==> src/rtl/fp32_uart_frame_rx.sv <==
// UART receiver collecting FRAME_BYTES 8N1/8E1/8O1 characters into one word,
// offered downstream through a single-entry ready/valid holding register.
module fp32_uart_frame_rx #(
    parameter int unsigned CLKS_PER_BIT = 434,
    parameter int unsigned FRAME_BYTES  = 12,
    parameter bit          PARITY_EN    = 1'b0,
    parameter bit          PARITY_ODD   = 1'b0,
    parameter int unsigned TIMEOUT_BITS = 20
) (
    input  logic                     CLK_I,
    input  logic                     RSTL_I,
    input  logic                     UART_RX_I,
    input  logic                     RX_READY_I,
    output logic                     RX_VALID_O,
    output logic [8*FRAME_BYTES-1:0] RX_DATA_O,
    output logic                     FRAME_ERR_O,
    output logic                     PARITY_ERR_O,
    output logic                     OVERRUN_O,
    output logic                     TIMEOUT_O,
    output logic                     BUSY_O
);

    localparam int unsigned CLK_W    = $clog2(CLKS_PER_BIT);
    localparam int unsigned BYTE_W   = (FRAME_BYTES > 1) ? $clog2(FRAME_BYTES) : 1;
    localparam int unsigned TO_LIMIT = TIMEOUT_BITS * CLKS_PER_BIT;
    localparam int unsigned TO_W     = $clog2(TO_LIMIT + 1);

    localparam logic [CLK_W-1:0]  BIT_END   = CLK_W'(CLKS_PER_BIT - 1);
    localparam logic [CLK_W-1:0]  HALF_END  = CLK_W'(CLKS_PER_BIT / 2 - 1);
    localparam logic [BYTE_W-1:0] LAST_BYTE = BYTE_W'(FRAME_BYTES - 1);
    localparam logic [TO_W-1:0]   TO_END    = TO_W'(TO_LIMIT - 1);

    typedef enum logic [2:0] {
        ST_IDLE,
        ST_START,
        ST_DATA,
        ST_PARITY,
        ST_STOP,
        ST_RECOVER
    } state_t;

    logic                     r_sync_meta, r_rxs;
    state_t                   r_state, w_state_n;
    logic [CLK_W-1:0]         r_bit_clk, w_bit_clk_n;
    logic [2:0]               r_bit_idx, w_bit_idx_n;
    logic [BYTE_W-1:0]        r_byte_idx, w_byte_idx_n;
    logic [7:0]               r_byte, w_byte_n;
    logic                     r_par_err, w_par_err_n;
    logic [8*FRAME_BYTES-1:0] r_asm, w_asm_n;
    logic [TO_W-1:0]          r_to_cnt, w_to_cnt_n;
    logic                     r_commit, w_commit_n;
    logic                     r_valid, w_valid_n;
    logic [8*FRAME_BYTES-1:0] r_data, w_data_n;
    logic                     r_ferr, w_ferr_n;
    logic                     r_perr, w_perr_n;
    logic                     r_ovr, w_ovr_n;
    logic                     r_tout, w_tout_n;

    always_comb begin
        w_state_n    = r_state;
        w_bit_clk_n  = r_bit_clk;
        w_bit_idx_n  = r_bit_idx;
        w_byte_idx_n = r_byte_idx;
        w_byte_n     = r_byte;
        w_par_err_n  = r_par_err;
        w_asm_n      = r_asm;
        w_to_cnt_n   = '0;
        w_commit_n   = 1'b0;
        w_ferr_n     = 1'b0;
        w_perr_n     = 1'b0;
        w_tout_n     = 1'b0;

        case (r_state)
            ST_IDLE: begin
                w_bit_clk_n = '0;
                w_bit_idx_n = '0;
                w_par_err_n = 1'b0;
                // Timeout counter only runs while a partial frame is pending;
                // leaving IDLE always means a start edge, which clears it.
                if (!r_rxs) begin
                    w_state_n = ST_START;
                end else if (r_byte_idx != '0) begin
                    if (r_to_cnt == TO_END) begin
                        w_tout_n     = 1'b1;
                        w_byte_idx_n = '0;
                    end else begin
                        w_to_cnt_n = r_to_cnt + 1'b1;
                    end
                end
            end
            ST_START: begin
                if (r_bit_clk == HALF_END) begin
                    w_bit_clk_n = '0;
                    w_state_n   = r_rxs ? ST_IDLE : ST_DATA;
                end else begin
                    w_bit_clk_n = r_bit_clk + 1'b1;
                end
            end
            ST_DATA: begin
                if (r_bit_clk == BIT_END) begin
                    w_bit_clk_n           = '0;
                    w_byte_n[r_bit_idx]   = r_rxs;
                    w_bit_idx_n           = r_bit_idx + 3'd1;
                    if (r_bit_idx == 3'd7) begin
                        w_state_n = PARITY_EN ? ST_PARITY : ST_STOP;
                    end
                end else begin
                    w_bit_clk_n = r_bit_clk + 1'b1;
                end
            end
            ST_PARITY: begin
                if (r_bit_clk == BIT_END) begin
                    w_bit_clk_n = '0;
                    w_par_err_n = (r_rxs != ((^r_byte) ^ PARITY_ODD));
                    w_state_n   = ST_STOP;
                end else begin
                    w_bit_clk_n = r_bit_clk + 1'b1;
                end
            end
            ST_STOP: begin
                if (r_bit_clk == BIT_END) begin
                    w_bit_clk_n = '0;
                    if (!r_rxs) begin
                        w_ferr_n     = 1'b1;
                        w_byte_idx_n = '0;
                        w_state_n    = ST_RECOVER;
                    end else if (r_par_err) begin
                        w_perr_n     = 1'b1;
                        w_byte_idx_n = '0;
                        w_state_n    = ST_IDLE;
                    end else begin
                        for (int unsigned k = 0; k < FRAME_BYTES; k++) begin
                            if (r_byte_idx == BYTE_W'(k)) w_asm_n[8*k +: 8] = r_byte;
                        end
                        if (r_byte_idx == LAST_BYTE) begin
                            w_byte_idx_n = '0;
                            w_commit_n   = 1'b1;
                        end else begin
                            w_byte_idx_n = r_byte_idx + 1'b1;
                        end
                        w_state_n = ST_IDLE;
                    end
                end else begin
                    w_bit_clk_n = r_bit_clk + 1'b1;
                end
            end
            ST_RECOVER: begin
                if (r_rxs) w_state_n = ST_IDLE;
            end
            default: w_state_n = ST_IDLE;
        endcase
    end

    // A commit may replace the held frame in the very cycle it is consumed.
    always_comb begin
        w_valid_n = r_valid;
        w_data_n  = r_data;
        w_ovr_n   = 1'b0;
        if (r_valid && RX_READY_I) w_valid_n = 1'b0;
        if (r_commit) begin
            if (!r_valid || RX_READY_I) begin
                w_valid_n = 1'b1;
                w_data_n  = r_asm;
            end else begin
                w_ovr_n = 1'b1;
            end
        end
    end

    always_ff @(posedge CLK_I or negedge RSTL_I) begin
        if (!RSTL_I) begin
            r_sync_meta <= 1'b1;
            r_rxs       <= 1'b1;
            r_state     <= ST_IDLE;
            r_bit_clk   <= '0;
            r_bit_idx   <= '0;
            r_byte_idx  <= '0;
            r_byte      <= '0;
            r_par_err   <= 1'b0;
            r_asm       <= '0;
            r_to_cnt    <= '0;
            r_commit    <= 1'b0;
            r_valid     <= 1'b0;
            r_data      <= '0;
            r_ferr      <= 1'b0;
            r_perr      <= 1'b0;
            r_ovr       <= 1'b0;
            r_tout      <= 1'b0;
        end else begin
            r_sync_meta <= UART_RX_I;
            r_rxs       <= r_sync_meta;
            r_state     <= w_state_n;
            r_bit_clk   <= w_bit_clk_n;
            r_bit_idx   <= w_bit_idx_n;
            r_byte_idx  <= w_byte_idx_n;
            r_byte      <= w_byte_n;
            r_par_err   <= w_par_err_n;
            r_asm       <= w_asm_n;
            r_to_cnt    <= w_to_cnt_n;
            r_commit    <= w_commit_n;
            r_valid     <= w_valid_n;
            r_data      <= w_data_n;
            r_ferr      <= w_ferr_n;
            r_perr      <= w_perr_n;
            r_ovr       <= w_ovr_n;
            r_tout      <= w_tout_n;
        end
    end

    assign RX_VALID_O   = r_valid;
    assign RX_DATA_O    = r_data;
    assign FRAME_ERR_O  = r_ferr;
    assign PARITY_ERR_O = r_perr;
    assign OVERRUN_O    = r_ovr;
    assign TIMEOUT_O    = r_tout;
    assign BUSY_O       = (r_state != ST_IDLE) | (r_byte_idx != '0);

endmodule

==> config.mk <==
export PLATFORM = asap7
export DESIGN_NAME = fp32_uart_frame_rx
export DESIGN_NICKNAME = d
export VERILOG_FILES = /design/src/rtl/fp32_uart_frame_rx.sv
export SDC_FILE = /design/constraint.sdc
export NUM_CORES = 1
export LEC_CHECK = 0
export ABC_AREA = 1
export BUFFER_PORTS_ARGS = -buffer_cell BUFx2_ASAP7_75t_R
export CAP_MARGIN = 20
export CORE_MARGIN = 2
export CORE_UTILIZATION = 50
export CORNER = TC
export DETAILED_ROUTE_END_ITERATION = 7
export PLACE_DENSITY_LB_ADDON = 0.12
export SYNTH_ARGS = -nofsm -noshare
export SYNTH_HDL_FRONTEND = slang
export SYNTH_SLANG_ARGS = --single-unit
==> constraint.sdc <==
# times in ps, capacitances in fF
create_clock -name CLK_I -period 320 [get_ports CLK_I]
set_clock_uncertainty 15 [all_clocks]
set_input_delay 32 -clock CLK_I [delete_from_list [all_inputs] [get_ports CLK_I]]
set_output_delay 32 -clock CLK_I [all_outputs]
set_load 1 [all_outputs]
==> results of run 1 <==
per-layer routing:
layer	vias to the layer above	global-route usage, %	share of wire (%)
M3	510	16.95	51
M5	0	1.242	2.1
M4	104	1.599	7.7
M1	4422	-	-
M2	6490	19.52	39
M6	0	0	0
M7	-	0	0
logic make-up (layout without fill, tap and decap cells):
logic type             Yosys count  in the layout  share of synthesized area (%)
AO/OA/AOI/OAI                  251            251                          13.74
XOR/XNOR                        10             10                         0.8961
other                            1            242                        0.02444
buffers and inverters          268            474                          7.984
flip-flops                     242            242                          51.26
AND/OR/NAND/NOR                451            451                          26.09
synthesized netlist by cell type (2+ instances only):
library cell	count
DFFASRHQNx1_ASAP7_75t_R	242
NOR3x1_ASAP7_75t_R	41
INVx1_ASAP7_75t_R	202
NOR2x2_ASAP7_75t_R	13
OR3x1_ASAP7_75t_R	6
NAND3x1_ASAP7_75t_R	37
XOR2x2_ASAP7_75t_R	7
AND4x1_ASAP7_75t_R	2
NOR2x1_ASAP7_75t_R	169
AO21x1_ASAP7_75t_R	160
AND2x2_ASAP7_75t_R	20
INVx2_ASAP7_75t_R	5
AND3x1_ASAP7_75t_R	21
NAND2x1_ASAP7_75t_R	116
NAND2x2_ASAP7_75t_R	5
OR4x1_ASAP7_75t_R	19
BUFx2_ASAP7_75t_R	48
OAI21x1_ASAP7_75t_R	53
AOI21x1_ASAP7_75t_R	37
BUFx3_ASAP7_75t_R	6
BUFx12f_ASAP7_75t_R	2
BUFx4f_ASAP7_75t_R	4
XNOR2x2_ASAP7_75t_R	3
power by group through the flow:
stage / clock network (mW) / registers (mW) / logic [mW]
finish: 0.862 / 0.600 / 0.0519
global route: 0.903 / 0.599 / 0.0564
CTS: 0.870 / 0.600 / 0.0511
detailed placement: 0 / 0.615 / 0.0472
global placement: 0 / 0.615 / 0.0470
floorplan: 0 / 0.615 / 0.0242
through the flow:
stage               setup slack (ps)  power [mW]  utilization [%]  setup TNS, ps
finish                         3.912       1.514            61.66              0
global route                  -4.488       1.558            61.66         -39.66
CTS                           -1.678       1.521            60.94         -1.678
detailed placement             3.099      0.6618            57.90              0
global placement               5.372      0.6617            57.90              0
floorplan                     -12.33      0.6392                -         -197.0
state kept, by name (all words and copies together) (netlist names), 3 cells and up:
signal	count
r_bit_clk	9
RX_DATA_O	96
r_asm	96
r_bit_idx	3
r_state	3
r_byte_idx	4
r_to_cnt	14
r_byte	8
cell type report:
type,count,share of cell area [%]
timing repair buffer,211,8.378
clock buffer,55,4.169
multi-input combinational,712,34.06
inverter,207,4.230
tap,138,1.859
clock inverter,1,0.04041
sequential,242,42.38
tie,242,4.890
what timing repair did:
item	CTS	global route
cloned	0	1
endpoints found under the setup margin	2	63
endpoints found under the hold margin	245	0
setup buffers	2	16
hold buffers	17	0
pin swaps	1	5
path summary, 6_finish.rpt:
path | endpoint | start | depth (start not counted) | slack, ps
worst max-delay path | r_asm[43]$_DFFE_PN0P_ | r_state[0]$_DFFE_PN0P_ | 8 | 4
worst max register to register | r_asm[43]$_DFFE_PN0P_ | r_state[0]$_DFFE_PN0P_ | 8 | 4
min in group asynchronous | r_asm[0]$_DFFE_PN0P_ | RSTL_I | 6 | 21
max in group asynchronous | r_asm[60]$_DFFE_PN0P_ | RSTL_I | 7 | 138
worst min register to register | r_rxs$_DFF_PN1_ | r_sync_meta$_DFF_PN1_ | 1 | 30
worst min-delay path | r_sync_meta$_DFF_PN1_ | UART_RX_I | 7 | 18
worst min-delay path, stage by stage:
cell               delay [ps]
BUFx2_ASAP7_75t_R          15
BUFx2_ASAP7_75t_R          17
BUFx2_ASAP7_75t_R          17
BUFx2_ASAP7_75t_R          17
BUFx2_ASAP7_75t_R          17
BUFx2_ASAP7_75t_R          17
BUFx2_ASAP7_75t_R          17
==> results.txt, run 1 <==
----------------------------------------------------
[Floorplan]
  Vertical extent of the die ... 22.92 um
  Placement row count ... 69
  Count of boundary I/O pins ... 106
  Initial core utilization ... 50.97%
  Total core area ... 351.1 sq um
  Die Span X ... 22.92 um
  Die Area ... 525.3 sq um

[Power and ir drop]
  Switching share of power ... 24.35%
  Largest voltage drop on the vdd net ... 2.731 mV
  P_int ... 1.145 mW
  Sequential share of power ... 39.6%
  Part of the power in the clock network ... 57.0%
  Leakage dissipation ... 172.8 nW
  Switching power ... 368.6 uW
  P per Cell Area ... 6992 mW/mm^2
  Combinational group share of total power ... 3.4%

[Layout]
  FF+latch area ... 91.74 sq um
  Area of all placed cells without fillers ... 216.5 sq um
  # fillers ... 1884
  Area growth from synthesis to layout ... 20.96%
  Fraction of final layout cells with drive strength greater than 1 ... 20.06%
  Area used by multi-input combinational logic ... 73.73 sq um
  Fin nets ... 1650
  Antenna Diode Count ... 0
  Non-filler cells, final ... 1808
  Most used cells in the layout excluding fill and tap cells ... DFFASRHQNx1_ASAP7_75t_R (242), TIEHIx1_ASAP7_75t_R (242), INVx1_ASAP7_75t_R (200)

[Timing]
  Worst hold slack ... 18.11 ps
  Highest attainable clock frequency ... 3164 MHz
  Setup-violating endpoint count in the final report ... 0
  Slew Viols, Final ... 0
  Fraction of the cycle the final worst path needs ... 98.78%
  Max_slew headroom ... 51.06%
  RSZ-0062 raised after global routing ... true
  Least-Margin Pin Slew ... 156.6 ps
  Final hold viol count ... 0
  Clock period minus final worst setup slack ... 316.1 ps

[Setup path]
  Sequence of cells on the critical path ... NAND2x2, BUFx3, NOR2x2, NAND2x2, NOR3x1, BUFx10, AO21x1, NAND2x1
  Crit path launch type ... flip-flop
  CP max-delay cell ... DFFASRHQNx1_ASAP7_75t_R
  Cell family with most CP delay ... simple AND/OR/NAND/NOR gates
  Most common cell on crit path ... NAND2x2_ASAP7_75t_R
  Required time reported for the critical path endpoint ... 384 ps
  Category of the critical setup timing path ... reg -> reg
  Stage delay of the slowest cell on the critical path ... 69 ps
  Number of buffer and inverter instances along the worst setup path ... 2
  Sort of element at the end of the critical path ... flip-flop
  Data arrival at the endpoint of the critical path ... 380 ps
  Biggest fanout along the worst timing path ... 30

[Global route]
  Total global routing overflow ... 0
  Via count of the first global-routing pass ... 10606
  Maximum number of pins on one net before global-route repair ... 65
  Global-route wire length before repair ... 5678 um
  Overall fraction of global-route tracks in use ... 8.104%

[CTS]
  CTS H-tree lvls ... 1
  TritonCTS buffer count ... 30
  Number of sinks driven by the clock tree ... 242
  Root Buffer ... BUFx4_ASAP7_75t_R
  Max Root-Sink Buffers ... 3
  Worst-Skew Late Latency ... 102 ps
  Clock tree from TritonCTS ... done
  Clock input transition at the sequential cells of the worst setup and hold paths ... 16 ps

[Place]
  Detailed placement HPWL ... 2567 um
  Count of port buffers added during placement ... 105
  Placed Instances ... 1716
  Final GP Congestion ... 0.5588
  Placement-stage cell area ... 203.3 sq um

[Status]
  Result of the run ... complete, no violations

[Route]
  Via-to-Cell Ratio ... 6.375
  DRC violations left ... 0
  Routed wl M4 ... 273 um
  Antenna Violating Nets Remaining ... 0
  Sum of routed wire segments on M2 ... 1397 um
  Initial DRT Pass Iterations ... 4
  Average detailed-routed wire length per instance ... 1.972 um
  M3 wire length ... 1819 um
  Via count of the routed design ... 11526
  Routed Wire Length ... 3566 um
  Detailed router's first-iteration violation count ... 306

[Synthesis]
  Mean area per synthesized cell ... 0.1463 sq um
  Most used flip-flop cell after synthesis ... DFFASRHQNx1_ASAP7_75t_R
  Yosys top cell area share ... 51.26%
  Sequential-to-total area share from yosys stat ... 51.26%
  Post-Synthesis Cells ... 1223
  Proportion of register bits with asynchronous set or reset after synthesis ... 100.0%
  Number of storage elements in the synthesis netlist ... 242
  Number of distinct library cells after synthesis ... 28
  Yosys synthesis warning count ... 1
  Area leader, netlist ... DFFASRHQNx1_ASAP7_75t_R
  Mapped Area ... 179.0 sq um
  Top cells by area in the synthesized netlist ... DFFASRHQNx1_ASAP7_75t_R (51%), NOR2x1_ASAP7_75t_R (8.3%), AO21x1_ASAP7_75t_R (7.8%)

[Hold path]
  Worst min path class ... in -> reg

[Flow run]
  Count of max-cap constraint violations ... 0

----------------------------------------------------
(Power assumes the default switching activity.)
==> inputs of run 2 (changes only) <==
--- a/config.mk
+++ b/config.mk
@@ -8,7 +8,7 @@
 export ABC_AREA = 1
 export BUFFER_PORTS_ARGS = -buffer_cell BUFx2_ASAP7_75t_R
 export CAP_MARGIN = 20
-export CORE_MARGIN = 2
+export CORE_MARGIN = 1
 export CORE_UTILIZATION = 50
 export CORNER = TC
 export DETAILED_ROUTE_END_ITERATION = 7
==> run 2 against run 1 <==
Die area down 17%. Final cell count down 0.77%. Combinational power down 4.8%. Register-to-register slack improved by 2 ps. Maximum frequency grew 0.15%. Critical path type is now reg -> out. Largest cell class unchanged.
==> results.txt, run 2 (synthesized netlist as in run 1, its figures left out) <==
----------------------------------------------------
[Status]
  Result of the run ... complete, no violations

[Floorplan]
  Count of boundary I/O pins ... 106 (unchanged)
  Total core area ... 351.1 sq um (unchanged)
  Initial core utilization ... 50.97% (unchanged)
  Die Area ... 437.6 sq um (-17%)
  Die Span X ... 20.92 um (-8.7%)
  Placement row count ... 69 (unchanged)
  Vertical extent of the die ... 20.92 um (-8.7%)

[Global route]
  Via count of the first global-routing pass ... 10529 (-0.73%)
  Global-route wire length before repair ... 5247 um (-7.6%)
  Total global routing overflow ... 0 (unchanged)
  Maximum number of pins on one net before global-route repair ... 61 (-6.2%)
  Overall fraction of global-route tracks in use ... 9.064% (+0.96 points)

[Route]
  Initial DRT Pass Iterations ... 3 (-1)
  Antenna Violating Nets Remaining ... 0 (unchanged)
  Average detailed-routed wire length per instance ... 1.816 um (-7.9%)
  DRC violations left ... 0 (unchanged)
  Routed Wire Length ... 3258 um (-8.6%)
  Via count of the routed design ... 11482 (-0.38%)
  Via-to-Cell Ratio ... 6.400 (+0.40%)
  Detailed router's first-iteration violation count ... 308 (+0.65%)

[Layout]
  Antenna Diode Count ... 0 (unchanged)
  Area growth from synthesis to layout ... 19.72%
  Area of all placed cells without fillers ... 214.3 sq um (-1.0%)
  Most used cells in the layout excluding fill and tap cells ... DFFASRHQNx1_ASAP7_75t_R (242), TIEHIx1_ASAP7_75t_R (242), INVx1_ASAP7_75t_R (200)
  Non-filler cells, final ... 1794 (-0.77%)
  Fraction of final layout cells with drive strength greater than 1 ... 19.44% (-0.62 points)
  Fin nets ... 1637 (-0.79%)

[CTS]
  Clock tree from TritonCTS ... done
  Worst-Skew Late Latency ... 103 ps (about the same)
  Root Buffer ... BUFx4_ASAP7_75t_R
  TritonCTS buffer count ... 29 (-3.3%)
  CTS H-tree lvls ... 1 (unchanged)
  Clock input transition at the sequential cells of the worst setup and hold paths ... 16 ps (about the same)
  Max Root-Sink Buffers ... 3 (unchanged)
  Number of sinks driven by the clock tree ... 242 (unchanged)

[Setup path]
  Cell family with most CP delay ... flip-flops
  Biggest fanout along the worst timing path ... 3 (-90%)
  Crit path launch type ... flip-flop
  Sequence of cells on the critical path ... NAND2x2, BUFx4f, NOR2x2, NAND2x2, BUFx2
  Category of the critical setup timing path ... reg -> out
  Sort of element at the end of the critical path ... output port
  CP max-delay cell ... DFFASRHQNx1_ASAP7_75t_R
  Most common cell on crit path ... NAND2x2_ASAP7_75t_R
  Stage delay of the slowest cell on the critical path ... 70 ps (about the same)
  Data arrival at the endpoint of the critical path ... 269 ps (-112 ps)
  Number of buffer and inverter instances along the worst setup path ... 2 (unchanged)
  Required time reported for the critical path endpoint ... 273 ps (-111 ps)

[Power and ir drop]
  P per Cell Area ... 6737 mW/mm^2 (-3.7%)
  Leakage dissipation ... 168.6 nW (-2.4%)
  Largest voltage drop on the vdd net ... 2.251 mV (-18%)

[Timing]
  Least-Margin Pin Slew ... 143.4 ps (-13.18 ps)
  RSZ-0062 raised after global routing ... true
  Final sum of negative setup slack ... 0 ps (unchanged)
  Highest attainable clock frequency ... 3169 MHz (+0.15%)
  Setup-violating endpoint count in the final report ... 0 (unchanged)
  Max_slew headroom ... 55.18% (+4.1 points)
  Worst hold slack ... 13.13 ps (-4.979 ps)
  Final hold viol count ... 0 (unchanged)
  Slew Viols, Final ... 0 (unchanged)
  Clock period minus final worst setup slack ... 315.6 ps (-0.4871 ps)
  Fraction of the cycle the final worst path needs ... 98.63% (-0.15 points)

[Place]
  Final GP Congestion ... 0.5581 (-0.13%)
  Placed Instances ... 1713 (-0.17%)
  Count of port buffers added during placement ... 105 (unchanged)
  Detailed placement HPWL ... 2326 um (-9.4%)
  Placement-stage cell area ... 203.0 sq um (-0.16%)

[Hold path]
  Worst min path class ... in -> async

[Flow run]
  Count of max-cap constraint violations ... 0 (unchanged)

----------------------------------------------------
-- run 2: cell types whose count changed in the layout (fill, tap and decap cells not counted), moves of 3 or more --
cell / before / now
NOR3x1_ASAP7_75t_R: 37 / 40
BUFx10_ASAP7_75t_R: 11 / 3
BUFx6f_ASAP7_75t_R: 13 / 17
BUFx2_ASAP7_75t_R: 126 / 129
BUFx3_ASAP7_75t_R: 73 / 58
NOR3x2_ASAP7_75t_R: 4 / 1
-- run 2: routing by layer --
metal	track usage, %	vias to the layer above	wire length [um]	share of wire [%]
M1	-	4395	-	-
M2	22.10	6487	1279	39
M3	18.92	493	1663	51
M4	1.725	107	228	7.0
M5	1.592	0	86	2.6
M6	0	0	0	0
M7	0	-	0	0
-- run 2: tightest hold or removal path, stage by stage --
cell and delay, ps:
BUFx2_ASAP7_75t_R 13, BUFx2_ASAP7_75t_R 16, BUFx2_ASAP7_75t_R 17, BUFx6f_ASAP7_75t_R 14, BUFx2_ASAP7_75t_R 15, BUFx2_ASAP7_75t_R 61
-- run 2: timing repair --
item	in CTS	in global routing
endpoints found under the setup margin	6	34
hold endpoints to repair	249	0
hold buffers	17	0
resized for setup	2	14
pin swaps	3	4
setup buffers	6	4
-- run 2: worst paths after layout --
check / start / end / slack [ps] / cells past startpoint
worst max-delay path: r_state[0]$_DFFE_PN0P_ / BUSY_O / 4 / 5
max in group asynchronous: RSTL_I / r_rxs$_DFF_PN1_ / 139 / 7
worst min-delay path: RSTL_I / r_bit_clk[4]$_DFFE_PN0P_ / 13 / 6
worst min register to register: r_sync_meta$_DFF_PN1_ / r_rxs$_DFF_PN1_ / 33 / 1
min in group CLK_I: UART_RX_I / r_sync_meta$_DFF_PN1_ / 18 / 7
worst max register to register: r_state[0]$_DFFE_PN0P_ / r_asm[19]$_DFFE_PN0P_ / 6 / 9
-- run 2: power breakdown --
group / internal [mW] / switching [mW] / total (mW)
Sequential: 0.599 / 0.000192 / 0.600
Clock: 0.478 / 0.317 / 0.795
Combinational: 0.00681 / 0.0424 / 0.0494
-- run 2: area by class of cell --
| type | count | area, sq um |
|---|---|---|
| Tie cell | 242 | 10.59 |
| Clock buffer | 52 | 8.121 |
| Clock inverter | 2 | 0.1895 |
| Timing Repair Buffer | 199 | 16.81 |
| Sequential cell | 242 | 91.74 |
| Inverter | 207 | 9.156 |
| Tap cell | 138 | 4.024 |
| Multi-Input combinational cell | 712 | 73.64 |
| Fill cell | 1915 | 136.8 |
-- run 2: per-stage QoR --
stage / setup slack (ps) / power, mW / util, %
after global placement: 3.529 / 0.6602 / 57.81
after floorplan: -12.33 / 0.6392 / -
after global routing: -10.02 / 1.485 / 61.03
final: 4.399 / 1.444 / 61.03
after detailed placement: 0.4036 / 0.6602 / 57.81
after CTS: -0.9812 / 1.450 / 60.72
==> inputs of run 3 (changes only) <==
--- a/config.mk
+++ b/config.mk
@@ -8,8 +8,10 @@
 export ABC_AREA = 1
 export BUFFER_PORTS_ARGS = -buffer_cell BUFx2_ASAP7_75t_R
 export CAP_MARGIN = 20
+export CELL_PAD_IN_SITES_DETAIL_PLACEMENT = 1
+export CELL_PAD_IN_SITES_GLOBAL_PLACEMENT = 2
 export CORE_MARGIN = 1
-export CORE_UTILIZATION = 50
+export CORE_UTILIZATION = 38
 export CORNER = TC
 export DETAILED_ROUTE_END_ITERATION = 7
 export PLACE_DENSITY_LB_ADDON = 0.12
==> run 3 against run 2 <==
Sequential power about the same. Via count about the same. Final area increased by 1.2%. Clock-buffer cell count decreased by 31.
==> results.txt, run 3 (synthesized netlist as in run 1, its figures left out) <==
----------------------------------------------------
[Global route]
  Total global routing overflow ... 0 (unchanged)
  Global-route wire length before repair ... 5948 um (+13%)
  Maximum number of pins on one net before global-route repair ... 52 (-15%)
  Overall fraction of global-route tracks in use ... 8.142% (-0.92 points)
  Via count of the first global-routing pass ... 10944 (+3.9%)

[Route]
  Initial DRT Pass Iterations ... 3 (unchanged)
  Top layer in use ... M5
  Routed Wire Length ... 3798 um (+17%)
  Via-to-Cell Ratio ... 6.348 (-0.82%)
  M3 wire length ... 1921 um (+16%)
  Sum of routed wire segments on M2 ... 1616 um (+26%)
  DRC violations left ... 0 (unchanged)
  Routed wl M4 ... 175 um (-23%)
  Via count of the routed design ... 11477 (-0.044%)
  Antenna Violating Nets Remaining ... 0 (unchanged)
  Detailed router's first-iteration violation count ... 179 (-42%)
  Average detailed-routed wire length per instance ... 2.101 um (+16%)

[CTS]
  Number of sinks driven by the clock tree ... 242 (unchanged)
  Clock input transition at the sequential cells of the worst setup and hold paths ... 16 ps (about the same)
  Clock tree from TritonCTS ... done
  Worst-Skew Late Latency ... 86 ps (-17 ps)
  Root Buffer ... BUFx8_ASAP7_75t_R
  TritonCTS buffer count ... 16 (-45%)
  CTS H-tree lvls ... 1 (unchanged)
  Max Root-Sink Buffers ... 3 (unchanged)

[Timing]
  Worst hold slack ... 7.924 ps (-5.211 ps)
  Highest attainable clock frequency ... 3141 MHz (-0.86%)
  Setup-violating endpoint count in the final report ... 0 (unchanged)
  Final hold viol count ... 0 (unchanged)
  RSZ-0062 raised after global routing ... true
  Fraction of the cycle the final worst path needs ... 99.48% (+0.85 points)
  Max_slew headroom ... 48.40% (-6.8 points)
  Slew Viols, Final ... 0 (unchanged)
  Clock period minus final worst setup slack ... 318.3 ps (+2.735 ps)
  Least-Margin Pin Slew ... 165.1 ps (+21.71 ps)

[Status]
  Result of the run ... complete, no violations

[Place]
  Count of port buffers added during placement ... 105 (unchanged)
  Final GP Congestion ... 0.5335 (-4.4%)
  Detailed placement HPWL ... 2733 um (+17%)

[Setup path]
  Data arrival at the endpoint of the critical path ... 366 ps (+97 ps)
  Crit path launch type ... flip-flop
  Required time reported for the critical path endpoint ... 367 ps (+94 ps)
  Biggest fanout along the worst timing path ... 23 (+20)
  Category of the critical setup timing path ... reg -> reg
  Sort of element at the end of the critical path ... flip-flop

[Hold path]
  Worst min path class ... in -> async

[Floorplan]
  Placement row count ... 80 (+16%)
  Initial core utilization ... 38.26% (-13 points)
  Die Span X ... 23.70 um (+13%)
  Vertical extent of the die ... 23.70 um (+13%)
  Total core area ... 467.7 sq um (+33%)
  Count of boundary I/O pins ... 106 (unchanged)
  Die Area ... 561.7 sq um (+28%)

[Power and ir drop]
  Design Power ... 1.373 mW (-4.9%)
  Leakage dissipation ... 176.5 nW (+4.7%)
  P per Cell Area ... 6332 mW/mm^2 (-6.0%)
  Largest voltage drop on the vdd net ... 3.939 mV (+75%)

[Layout]
  Most used cells in the layout excluding fill and tap cells ... DFFASRHQNx1_ASAP7_75t_R (242), TIEHIx1_ASAP7_75t_R (242), INVx1_ASAP7_75t_R (199)
  Area used by multi-input combinational logic ... 74.45 sq um (+1.1%)
  Fraction of final layout cells with drive strength greater than 1 ... 19.42% (-0.027 points)
  FF+latch area ... 91.74 sq um (unchanged)
  # fillers ... 3057 (+60%)
  Fin nets ... 1643 (+0.37%)
  Area growth from synthesis to layout ... 21.12%
  Antenna Diode Count ... 0 (unchanged)

[Flow run]
  Count of max-cap constraint violations ... 0 (unchanged)

----------------------------------------------------
run 3: cell count changes in the layout (fill, tap and decap cells not counted), moves of 2 or more:
cell                 before  now
NOR3x2_ASAP7_75t_R        1    7
BUFx4_ASAP7_75t_R         3    0
BUFx2_ASAP7_75t_R       129  117
BUFx3_ASAP7_75t_R        58   74
NOR3x1_ASAP7_75t_R       40   34
BUFx12f_ASAP7_75t_R       0    2
BUFx16f_ASAP7_75t_R       0   16
BUFx10_ASAP7_75t_R        3    1
BUFx6f_ASAP7_75t_R       17   21
BUFx8_ASAP7_75t_R        39    6
INVx3_ASAP7_75t_R         1    3
run 3: routing by layer:
layer	global-route usage, %	vias to the layer above
M3	17.08	336
M4	1.213	91
M5	1.423	0
M2	19.96	6663
M7	0	-
M6	0	0
M1	-	4387
run 3: power by group:
group,internal [mW],leakage (nW),switching [mW]
clock,0.388,9.69,0.335
combinational,0.00670,126,0.0432
sequential,0.599,40.7,0.000219
total,0.994,177,0.379
run 3: final cells by class:
type / instances / area share (%)
tie cells: 242 / 4.883
flip-flops and latches: 242 / 42.32
clock buffers: 21 / 2.650
repair buffers: 218 / 9.128
clock inverters: 6 / 0.2892
multi-input cells: 712 / 34.34
well taps: 160 / 2.152
inverters: 207 / 4.231
run 3: stage by stage:
step | setup TNS, ps | utilization, % | worst slack, ps | area (sq um) | std cells
final | 0 | 46.34 | 1.664 | 216.8 | 1808
after global routing | -105.4 | 46.34 | -10.02 | 216.8 | 1808
after CTS | 0 | 45.43 | 3.059 | 212.5 | 1788
after global placement | 0 | 43.81 | 5.882 | 204.9 | 1746
after detailed placement | 0 | 43.81 | 2.950 | 204.9 | 1746
after floorplan | -197.0 | - | -12.33 | 189.6 | 1464
run 3: critical path: stages, from the launching register on:
cell and delay, ps:
DFFASRHQNx1_ASAP7_75t_R 69, NAND2x2_ASAP7_75t_R 27, NOR2x2_ASAP7_75t_R 17, NAND2x2_ASAP7_75t_R 23, BUFx6f_ASAP7_75t_R 22, NOR2x2_ASAP7_75t_R 16
NAND3x2_ASAP7_75t_R 28, BUFx16f_ASAP7_75t_R 32, NOR3x1_ASAP7_75t_R 25, NOR2x2_ASAP7_75t_R 13
run 3: path summary, 6_finish.rpt:
check                                             from                         to  slack, ps  depth (start not counted)
worst max-delay path            r_state[1]$_DFFE_PN0P_      r_asm[49]$_DFFE_PN0P_          2                          9
worst min-delay path                            RSTL_I  RX_DATA_O[60]$_DFFE_PN0P_          8                          5
worst max register to register  r_state[1]$_DFFE_PN0P_      r_asm[49]$_DFFE_PN0P_          2                          9
worst min register to register   r_sync_meta$_DFF_PN1_            r_rxs$_DFF_PN1_         32                          1
max in group asynchronous                       RSTL_I      r_byte[2]$_DFFE_PN0P_        159                          6
min in group CLK_I                          RX_READY_I       RX_VALID_O$_DFF_PN0_         11                          6
run 3: what timing repair did:
action,CTS,global route
hold buffers,13,0
resized for setup,1,27
hold endpoints to repair,245,0
cloned,0,1
pin swaps,0,18
setup buffers,2,19
endpoints found under the setup margin,5,55
